$ cat config.mk
export PLATFORM = asap7
export DESIGN_NAME = map_scanner
export DESIGN_NICKNAME = d
export VERILOG_FILES = /design/src/rtl/map_scanner.sv
export SDC_FILE = /design/constraint.sdc
export NUM_CORES = 1
export LEC_CHECK = 0
export BUFFER_PORTS_ARGS = -buffer_cell BUFx2_ASAP7_75t_R
export CAP_MARGIN = 20
export CORE_MARGIN = 1
export CORE_UTILIZATION = 40
export CORNER = BC
export DETAILED_ROUTE_END_ITERATION = 8
export PLACE_DENSITY = 0.72
export SYNTH_ARGS = -nofsm -noshare
export SYNTH_HDL_FRONTEND = slang
export SYNTH_SLANG_ARGS = --single-unit
$ cat constraint.sdc
# times in ps, capacitances in fF
create_clock -name m_clock -period 310 [get_ports m_clock]
set_input_delay 31 -clock m_clock [delete_from_list [all_inputs] [get_ports m_clock]]
set_output_delay 31 -clock m_clock [all_outputs]
set_load 5 [all_outputs]
$ cat src/rtl/map_scanner.sv
// map_scanner: walks map memory 0..MAP_CELLS-1 and streams one cell per beat.
// Ports: m_clock/p_reset, scan_go/hold in; mem_rd/mem_addr/mem_data memory;
// map_block/now/in_do stream; scan_busy/scan_done/start_pos/goal_pos/map_err.
module map_scanner #(
  parameter int MAP_CELLS = 256,
  parameter int ADDR_W    = 8
) (
  input  logic              m_clock,
  input  logic              p_reset,
  input  logic              scan_go,
  input  logic              hold,
  output logic              mem_rd,
  output logic [ADDR_W-1:0] mem_addr,
  input  logic [7:0]        mem_data,
  output logic [7:0]        map_block,
  output logic [ADDR_W-1:0] now,
  output logic              in_do,
  output logic              scan_busy,
  output logic              scan_done,
  output logic [ADDR_W-1:0] start_pos,
  output logic [ADDR_W-1:0] goal_pos,
  output logic              map_err
);

  localparam logic [2:0] S_IDLE    = 3'd0;
  localparam logic [2:0] S_FETCH   = 3'd1;
  localparam logic [2:0] S_CAPTURE = 3'd2;
  localparam logic [2:0] S_EMIT    = 3'd3;
  localparam logic [2:0] S_DONE    = 3'd4;

  localparam logic [ADDR_W-1:0] LAST = ADDR_W'(MAP_CELLS - 1);

  localparam logic [7:0] MK_START = 8'h7F;
  localparam logic [7:0] MK_GOAL  = 8'h00;

  logic [2:0]        state_q, state_d;
  logic [ADDR_W-1:0] addr_q, addr_d;
  logic [7:0]        map_block_q, map_block_d;
  logic [ADDR_W-1:0] now_q, now_d;
  logic [1:0]        start_cnt_q, start_cnt_d;
  logic [1:0]        goal_cnt_q, goal_cnt_d;
  logic [ADDR_W-1:0] start_pos_q, start_pos_d;
  logic [ADDR_W-1:0] goal_pos_q, goal_pos_d;
  logic              map_err_q, map_err_d;

  always_comb begin
    state_d     = state_q;
    addr_d      = addr_q;
    map_block_d = map_block_q;
    now_d       = now_q;
    start_cnt_d = start_cnt_q;
    goal_cnt_d  = goal_cnt_q;
    start_pos_d = start_pos_q;
    goal_pos_d  = goal_pos_q;
    map_err_d   = map_err_q;
    unique case (state_q)
      S_IDLE: begin
        if (scan_go) begin
          addr_d      = '0;
          start_cnt_d = '0;
          goal_cnt_d  = '0;
          start_pos_d = '0;
          goal_pos_d  = '0;
          map_err_d   = 1'b0;
          state_d     = S_FETCH;
        end
      end
      S_FETCH: state_d = S_CAPTURE;
      S_CAPTURE: begin
        map_block_d = mem_data;
        now_d       = addr_q;
        state_d     = S_EMIT;
      end
      S_EMIT: begin
        if (!hold) begin
          // First marker wins the position; counters saturate at 3
          if (map_block_q == MK_START) begin
            if (start_cnt_q == 2'd0) start_pos_d = now_q;
            if (start_cnt_q != 2'd3) start_cnt_d = start_cnt_q + 2'd1;
          end
          if (map_block_q == MK_GOAL) begin
            if (goal_cnt_q == 2'd0) goal_pos_d = now_q;
            if (goal_cnt_q != 2'd3) goal_cnt_d = goal_cnt_q + 2'd1;
          end
          if (addr_q == LAST) begin
            state_d = S_DONE;
          end else begin
            addr_d  = addr_q + ADDR_W'(1);
            state_d = S_FETCH;
          end
        end
      end
      S_DONE: begin
        map_err_d = !(start_cnt_q == 2'd1 && goal_cnt_q == 2'd1);
        state_d   = S_IDLE;
      end
      default: state_d = S_IDLE;
    endcase
  end

  always_ff @(posedge m_clock) begin
    if (p_reset) begin
      state_q     <= S_IDLE;
      addr_q      <= '0;
      map_block_q <= '0;
      now_q       <= '0;
      start_cnt_q <= '0;
      goal_cnt_q  <= '0;
      start_pos_q <= '0;
      goal_pos_q  <= '0;
      map_err_q   <= 1'b0;
    end else begin
      state_q     <= state_d;
      addr_q      <= addr_d;
      map_block_q <= map_block_d;
      now_q       <= now_d;
      start_cnt_q <= start_cnt_d;
      goal_cnt_q  <= goal_cnt_d;
      start_pos_q <= start_pos_d;
      goal_pos_q  <= goal_pos_d;
      map_err_q   <= map_err_d;
    end
  end

  assign mem_rd    = (state_q == S_FETCH);
  assign mem_addr  = addr_q;
  assign map_block = map_block_q;
  assign now       = now_q;
  assign in_do     = (state_q == S_EMIT) && !hold;
  assign scan_busy = (state_q != S_IDLE);
  assign scan_done = (state_q == S_DONE);
  assign start_pos = start_pos_q;
  assign goal_pos  = goal_pos_q;
  assign map_err   = map_err_q;

endmodule

==> impl_metrics.env, run 1 <==
export IMPL_status="complete, no violations"
export IMPL_grt_pass1_vias=2321
export IMPL_clkPwrFrac=0.250
export IMPL_clock_sinks=48
export IMPL_fin_crit_ps=249
export IMPL_grtUsageTotal=0.0636
export IMPL_maxSlewHeadroom=0.632
export IMPL_grt_pass1_wl_um=1050
export IMPL_cp_data_required_time_ps=349
export IMPL_cts_buffers=5
export IMPL_yosys_area_top_type="DFFHQNx1"
export IMPL_postCtsHoldBufs=0
export IMPL_die_w_um=11.2
export IMPL_totalWireLength_um=642
export IMPL_cap_violations=0
export IMPL_drc=0
export IMPL_path_clk_slew_ps=33
export IMPL_pwr_share_comb=0.185
export IMPL_fin_nets=322
export IMPL_synth_main_ff_cell="DFFHQNx1"
export IMPL_syn_area_per_cell_sq_um=0.131
export IMPL_wire_per_inst_um=1.70
export IMPL_io_buffers=56
export IMPL_area_growth_pct=15.6
export IMPL_synth_seq_cells=48
export IMPL_start_util=0.418
export IMPL_p_seq_frac=0.565
export IMPL_final_common_cell="BUFx2"
export IMPL_async_flop_share=0
export IMPL_hold_path_class="input port to flip-flop"
export IMPL_ys_seq_area_frac=0.410
export IMPL_switchingPower_uw=142
export IMPL_cp_arrival_ps=288
export IMPL_grt_setup_unrepaired="no"
export IMPL_overflow=0
export IMPL_synth_area_sq_um=34.2
export IMPL_cp_end_kind="flip-flop"
export IMPL_ant_nets=0
export IMPL_n_antenna_cell=0
export IMPL_ir_drop_v=0.00262
export IMPL_hold_viol=0
export IMPL_cts_root_buf="BUFx2"
export IMPL_crit_fanout=15
export IMPL_cts_resized=0
export IMPL_power_internal_uw=313
export IMPL_grt_max_degree=21
export IMPL_slew_violations=0
export IMPL_swShare=0.312
export IMPL_routed_via_density=6.50
export IMPL_ys_warn_count=1
export IMPL_synth_top_area_share=0.410
export IMPL_die_y_um=11.2
export IMPL_synth_cell_type_count=33
export IMPL_hpwl_um=494
export IMPL_whs_ps=12.0
export IMPL_io_pins=57
export IMPL_placementRows=33
export IMPL_mostFrequentLayoutCells="61 x BUFx2, 52 x INVx1, 48 x DFFHQNx1"
export IMPL_syn_num_nets=273
export IMPL_cts_setup_buffers=0
export IMPL_cpPeakStageDelay_ps=70
export IMPL_multiInputGateArea_sq_um=16.3
export IMPL_drtIter0Drc=70
export IMPL_clock_latency_ps=42
export IMPL_powerDensity_nw_per_um2=11500
export IMPL_clock_skew_ps=3.66
export IMPL_tritoncts="built"
export IMPL_clock_path_buffers=2
export IMPL_max_freq_mhz=4010
export IMPL_crit_slowest_cell="DFFHQNx1"
export IMPL_fin_tns_setup_ps=0
export IMPL_leakagePower_uw=0.0236
export IMPL_gp_congestion=0.530
export IMPL_htreeDepth=2
export IMPL_dr_pass1_iters=3
export IMPL_crit_type="flip-flop to flip-flop"
export IMPL_finalSetupViolations=0
export IMPL_fin_crit_sh=0.804
export IMPL_drive_above_1_share=0.383
export IMPL_die_area_sq_um=126
export IMPL_dr_total_vias=2451
export IMPL_synth_area_leaders="DFFHQNx1 41%, OAI22x1 7.3%, OA211x2 7.2%"
export IMPL_core_sq_um=81.8
export IMPL_worst_pin_slew_ps=118
export IMPL_fill_cells=433
export IMPL_seq_area_sq_um=14.0
export IMPL_cp_start_kind="flip-flop"
export IMPL_worstPathCellList="AND4x1 -> AOI21x1 -> OAI21x1 -> OAI22x1"
export IMPL_syn_inst=261
[worst max-delay path: cells and delay by family (launching register included)]
kind               cells  cell delay (ps)
AOI/OAI and AO/OA      3              118
and+or+nand+nor        1               50
DFF                    1               70
[per-layer routing]
layer  routed length, um  track usage  vias up
M7                     0            0        -
M6                     0            0        0
M5                    19       0.0178        0
M4                    65       0.0278       27
M3                   278        0.114      120
M2                   278        0.153     1311
M1                     -            -      993
[power groups by stage]
stage	Combinational [uW]	Sequential, uW	Clock, uW
CTS	84.7	257	116
detailed placement	84.5	267	0
global placement	84.2	266	0
floorplan	75.8	262	0
finish	84.3	257	114
global route	87.7	258	122
[final cells by class]
class,count,share of cell area
tap,66,0.0487
clock inverter,2,0.00443
multi-input combinational,144,0.413
sequential,48,0.354
timing repair buffer,58,0.108
clock buffer,6,0.0122
inverter,53,0.0591
[Yosys cell counts, types with 5 or more instances]
| library cell | number |
|---|---|
| AND3x1 | 7 |
| AND4x1 | 6 |
| AO21x1 | 5 |
| BUFx2 | 10 |
| DFFHQNx1 | 48 |
| INVx1 | 52 |
| NAND2x1 | 13 |
| NOR2x1 | 8 |
| OA211x2 | 21 |
| OAI21x1 | 6 |
| OAI22x1 | 17 |
| OR2x2 | 15 |
| OR3x1 | 6 |
| OR4x1 | 6 |
| OR5x1 | 5 |
[cell families (layout without fill, tap and decap cells)]
family | Yosys count | count (layout) | synth area share
simple gates | 82 | 82 | 0.241
buf+inv | 69 | 119 | 0.113
compound gates | 62 | 62 | 0.237
flops | 48 | 48 | 0.410
[sequential cells by signal, summed over array words and instances (netlist names)]
name,cells
mem_addr,8
state_q,3
goal_pos,8
goal_cnt_q,2
map_block,8
map_err,1
start_pos,8
now,8
start_cnt_q,2
[stage by stage]
| step | cells | setup slack (ps) | utilization | instance area [sq um] | power (uW) |
|---|---|---|---|---|---|
| floorplan | 261 | 124 | - | 34.2 | 338 |
| global placement | 369 | 68.0 | 0.475 | 38.8 | 351 |
| detailed placement | 369 | 62.9 | 0.475 | 38.8 | 351 |
| CTS | 377 | 65.2 | 0.483 | 39.5 | 458 |
| global route | 377 | 53.9 | 0.483 | 39.5 | 468 |
| finish | 377 | 60.9 | 0.483 | 39.5 | 456 |
[path summary, 6_finish.rpt]
| path | start | endpoint | slack [ps] | depth (start not counted) |
|---|---|---|---|---|
| worst max-delay path | state_q[0]$_SDFFE_PP0P_ | start_pos[4]$_SDFFE_PP0P_ | 61 | 4 |
| worst min-delay path | p_reset | mem_addr[0]$_SDFFE_PP0P_ | 12 | 2 |
| worst max register to register | state_q[0]$_SDFFE_PP0P_ | start_pos[4]$_SDFFE_PP0P_ | 61 | 4 |
| worst min register to register | goal_pos[3]$_SDFFE_PP0P_ | goal_pos[3]$_SDFFE_PP0P_ | 37 | 1 |
Power figures use the tool's default switching activity.
==> inputs of run 2 (changes only) <==
Settings changed: PLACE_DENSITY 0.72 to 0.74.
Clock period 310 ps to 210 ps, I/O delays scaled along.
==> run 2 against run 1 <==
  * First-iteration DRC count shrank 27%
  * Sequential cell count is the same
  * Non-clock buffer count grew 15
  * Die area is the same
  * Wire length grew 2.3%
==> impl_metrics.env, run 2 (synthesized netlist as in run 1, its figures left out) <==
export IMPL_die_area_sq_um=126
export IMPL_io_pins=57
export IMPL_fin_nets=337
export IMPL_final_area_sq_um=41.1
export IMPL_path_clk_slew_ps=35
export IMPL_cp_data_required_time_ps=189
export IMPL_dr_pass1_iters=2
export IMPL_fill_cells=418
export IMPL_die_y_um=11.2
export IMPL_clock_path_buffers=2
export IMPL_totalWireLength_um=657
export IMPL_grtUsageTotal=0.0648
export IMPL_setup_slack_ps=9.57
export IMPL_leakagePower_uw=0.0256
export IMPL_start_util=0.418
export IMPL_maxSlewHeadroom=0.744
export IMPL_cts_root_buf="BUFx2"
export IMPL_clock_latency_ps=43
export IMPL_ant_nets=0
export IMPL_cp_startpoint="state_q[0]$_SDFFE_PP0P_"
export IMPL_hold_viol=0
export IMPL_powerDensity_nw_per_um2=18000
export IMPL_reg2reg_slack_ps=17
export IMPL_area_growth_pct=20.3
export IMPL_max_freq_mhz=4990
export IMPL_dp_slack_ps=16.8
export IMPL_ir_drop_v=0.00518
export IMPL_overflow=0
export IMPL_fin_crit_sh=0.954
export IMPL_die_w_um=11.2
export IMPL_post_dp_cell_area_sq_um=39.9
export IMPL_crit_fanout=6
export IMPL_grt_setup_unrepaired="no"
export IMPL_placementRows=33
export IMPL_cp_start_kind="flip-flop"
export IMPL_status="complete, no violations"
export IMPL_rr_worst_depth=4
export IMPL_mostFrequentLayoutCells="63 x BUFx2, 52 x INVx1, 47 x DFFHQNx1"
export IMPL_endpoint="in_do"
export IMPL_fin_crit_ps=200
export IMPL_hpwl_um=512
export IMPL_n_antenna_cell=0
export IMPL_hold_path_class="input port to flip-flop"
export IMPL_final_common_cell="BUFx2"
export IMPL_cp_end_kind="output pin"
export IMPL_core_sq_um=81.8
export IMPL_cap_violations=0
export IMPL_tritoncts="built"
export IMPL_cp_arrival_ps=179
export IMPL_grt_pass1_vias=2421
export IMPL_htreeDepth=2
export IMPL_wire_per_inst_um=1.68
export IMPL_finalSetupViolations=0
export IMPL_fin_tns_setup_ps=0
export IMPL_clock_sinks=48
export IMPL_grt_pass1_wl_um=1070
export IMPL_clock_skew_ps=4.15
export IMPL_drc=0
export IMPL_reg2reg_from="map_block[5]$_SDFFE_PP0P_"
export IMPL_grt_max_degree=21
export IMPL_worst_pin_slew_ps=82.0
export IMPL_drive_above_1_share=0.414
export IMPL_slew_violations=0
export IMPL_crit_type="flip-flop to output pin"
export IMPL_whs_ps=9.84
export IMPL_gp_congestion=0.511
export IMPL_dr_total_vias=2473
export IMPL_routed_via_density=6.31
export IMPL_drtIter0Drc=51
export IMPL_reg2reg_to="start_pos[4]$_SDFFE_PP0P_"
export IMPL_cts_buffers=5
export IMPL_io_buffers=56
[run 2: timing repair]
action,4_1_cts,5_1_grt
endpoints found under the hold margin,1,1
endpoints found under the setup margin,1,1
setup buffers,0,1
resized for setup,1,0
hold buffers,1,1
[run 2: critical path, stage by stage (launching register included)]
cell and delay [ps]:
DFFHQNx2 58, NOR3x2 18, NAND2x1 19, INVx2 16
BUFx2 23
[run 2: per-stage QoR]
step	power (uW)	cells	utilization
2_1_floorplan	499	261	-
3_3_place_gp	524	381	0.488
3_5_place_dp	525	381	0.488
4_1_cts	742	390	0.501
5_1_grt	759	392	0.503
6_report	740	392	0.503
[run 2: layout make-up]
cell class,instances,area [sq um],share of cell area
tap,66,1.92,0.0468
inverter,53,2.33,0.0567
clock inverter,2,0.190,0.00461
timing repair buffer,73,5.54,0.135
sequential,48,14.0,0.341
clock buffer,6,0.802,0.0195
multi-input combinational,144,16.3,0.397
[run 2: worst min path at each step]
stage / start / end / slack, ps / cells past startpoint
6_report: hold / state_q[1]$_SDFFE_PP0P_ / 10 / 4
5_1_grt: hold / state_q[0]$_SDFFE_PP0P_ / 8 / 3
4_1_cts: scan_go / state_q[0]$_SDFFE_PP0P_ / 0.6 / 3
3_5_place_dp: goal_pos[7]$_SDFFE_PP0P_ / goal_pos[7]$_SDFFE_PP0P_ / 36 / 1
3_3_place_gp: start_pos[2]$_SDFFE_PP0P_ / start_pos[2]$_SDFFE_PP0P_ / 35 / 1
2_1_floorplan: p_reset / goal_cnt_q[1]$_SDFFE_PP0P_ / 33 / 2
[run 2: per-layer routing]
metal,wire [um],share of wire,global-route usage
M4,83,0.13,0.0274
M7,0,0,0
M2,257,0.39,0.146
M6,0,0,0
M5,26,0.040,0.0228
M3,289,0.44,0.122
[run 2: power by group]
part / switching (uW) / internal (uW)
sequential: 15.2 / 363
clock: 123 / 104
combinational: 79.6 / 55.7
==> inputs of run 3 (changes only) <==
Settings changed: CAP_MARGIN 20 to 10, PLACE_DENSITY 0.74 to 0.72, TNS_END_PERCENT set to 50.
Clock period 210 ps to 200 ps, I/O delays scaled along.
==> run 3 against run 2 <==
  * Combinational power increased by 6%
  * Global-route usage increased by 0.20 points
  * Sequential power increased by 5%
  * Core utilization decreased by 0.16 points
  * Total power decreased by 3.1%
  * Worst hold slack got worse by 7.9 ps
  * Clock power decreased by 22%
  * Clock skew decreased by 0.10 ps
  * Cell area decreased by 0.32%
  * Sequential share of layout area increased by 0.18 points
  * Die area unchanged
==> impl_metrics.env, run 3 (synthesized netlist as in run 1, its figures left out) <==
export IMPL_status="complete, no violations"
export IMPL_dp_slack_ps=16.3
export IMPL_routed_wl_m3_um=308
export IMPL_final_common_cell="BUFx2"
export IMPL_post_dp_cell_area_sq_um=40.2
export IMPL_maxSlewHeadroom=0.740
export IMPL_multiInputGateArea_sq_um=16.4
export IMPL_fill_cells=439
export IMPL_slew_violations=0
export IMPL_cp_end_kind="flip-flop"
export IMPL_overflow=0
export IMPL_cp_start_kind="flip-flop"
export IMPL_gp_congestion=0.517
export IMPL_fin_tns_setup_ps=0
export IMPL_crit_fanout=8
export IMPL_die_w_um=11.2
export IMPL_hpwl_um=520
export IMPL_crit_type="flip-flop to flip-flop"
export IMPL_area_growth_pct=20.0
export IMPL_postCtsHoldBufs=0
export IMPL_clock_latency_ps=42
export IMPL_dr_pass1_iters=2
export IMPL_setup_slack_ps=7.02
export IMPL_cts_root_buf="BUFx2"
export IMPL_htreeDepth=2
export IMPL_max_freq_mhz=5180
export IMPL_grt_use_m2=0.159
export IMPL_cp_data_required_time_ps=230
export IMPL_grtUsagem4=0.0313
export IMPL_grt_pass1_wl_um=1090
export IMPL_die_area_sq_um=126
export IMPL_wire_per_inst_um=1.71
export IMPL_clock_path_buffers=2
export IMPL_dr_total_vias=2498
export IMPL_wl_m2_um=282
export IMPL_fin_nets=338
export IMPL_routed_via_density=6.36
export IMPL_powerDensity_nw_per_um2=17500
export IMPL_mostFrequentLayoutCells="61 x BUFx2, 52 x INVx1, 45 x DFFHQNx1"
export IMPL_total_power_uw=717
export IMPL_final_area_sq_um=41.0
export IMPL_ir_drop_v=0.00568
export IMPL_grt_max_degree=21
export IMPL_n_antenna_cell=0
export IMPL_top_usage_layer="M2"
export IMPL_finalSetupViolations=0
export IMPL_totalWireLength_um=672
export IMPL_cts_buffers=5
export IMPL_hold_viol=0
export IMPL_grtUsageTotal=0.0669
export IMPL_seq_area_sq_um=14.0
export IMPL_path_clk_slew_ps=34
export IMPL_start_util=0.418
export IMPL_fin_crit_sh=0.965
export IMPL_die_y_um=11.2
export IMPL_ant_nets=0
export IMPL_use_m3=0.123
export IMPL_fin_util=0.501
export IMPL_drc=0
export IMPL_io_buffers=56
export IMPL_grt_setup_unrepaired="no"
export IMPL_hold_path_class="input port to flip-flop"
export IMPL_worst_pin_slew_ps=83.3
export IMPL_clock_sinks=48
export IMPL_drtIter0Drc=63
export IMPL_tritoncts="built"
export IMPL_drive_above_1_share=0.425
export IMPL_clock_skew_ps=4.05
export IMPL_cap_violations=0
export IMPL_cp_arrival_ps=223
export IMPL_placementRows=33
export IMPL_core_sq_um=81.8
export IMPL_grt_pass1_vias=2342
export IMPL_fin_crit_ps=193
export IMPL_dr_wl_m4_um=65
export IMPL_leakagePower_uw=0.0256
export IMPL_io_pins=57
run 3: cell count changes in the layout (fill, tap and decap cells not counted), moves of 2 or more:
| cell | change |
|---|---|
| BUFx2 | -2 |
| BUFx3 | +3 |
| DFFHQNx1 | -2 |
| DFFHQNx2 | +2 |
run 3: worst max-delay path, stage by stage (launching register included):
cell      delay (ps)
DFFHQNx1          47
OR4x1             29
OR5x1             37
OR3x1             47
OAI22x1           18
run 3: worst paths after layout:
kind | slack, ps | from | end | depth (start not counted)
setup / recovery | 7 | map_block[0]$_SDFFE_PP0P_ | start_pos[2]$_SDFFE_PP0P_ | 4
hold / removal | 2 | scan_go | state_q[0]$_SDFFE_PP0P_ | 3
setup reg to reg | 7 | map_block[0]$_SDFFE_PP0P_ | start_pos[2]$_SDFFE_PP0P_ | 4
hold reg to reg | 37 | goal_pos[0]$_SDFFE_PP0P_ | goal_pos[0]$_SDFFE_PP0P_ | 1
run 3: metal layers:
| metal | vias up | part of all wire |
|---|---|---|
| M1 | 1025 | - |
| M2 | 1324 | 0.42 |
| M3 | 125 | 0.46 |
| M4 | 24 | 0.097 |
| M5 | 0 | 0.024 |
| M6 | 0 | 0 |
| M7 | - | 0 |
run 3: layout make-up:
| type | instances | share of cell area |
|---|---|---|
| clock inverters | 2 | 0.00427 |
| clock buffers | 6 | 0.0117 |
| well taps | 66 | 0.0469 |
| inverters | 53 | 0.0569 |
| repair buffers | 74 | 0.138 |
| flip-flops and latches | 48 | 0.342 |
| multi-input cells | 144 | 0.400 |
run 3: power by group:
part           total (uW)  internal (uW)  switching, uW
registers             397            381           15.9
logic                 143           58.4           84.4
clock network         178           54.0            124
run 3: repair_timing:
item,CTS,global route
resized for setup,0,4
setup buffers,0,1
setup endpoints to repair,0,1
run 3: metrics by stage:
step,hold WS (ps),cells
floorplan,32.4,261
global placement,35.4,384
detailed placement,35.5,384
CTS,2.12,392
global route,0.474,393
finish,1.95,393
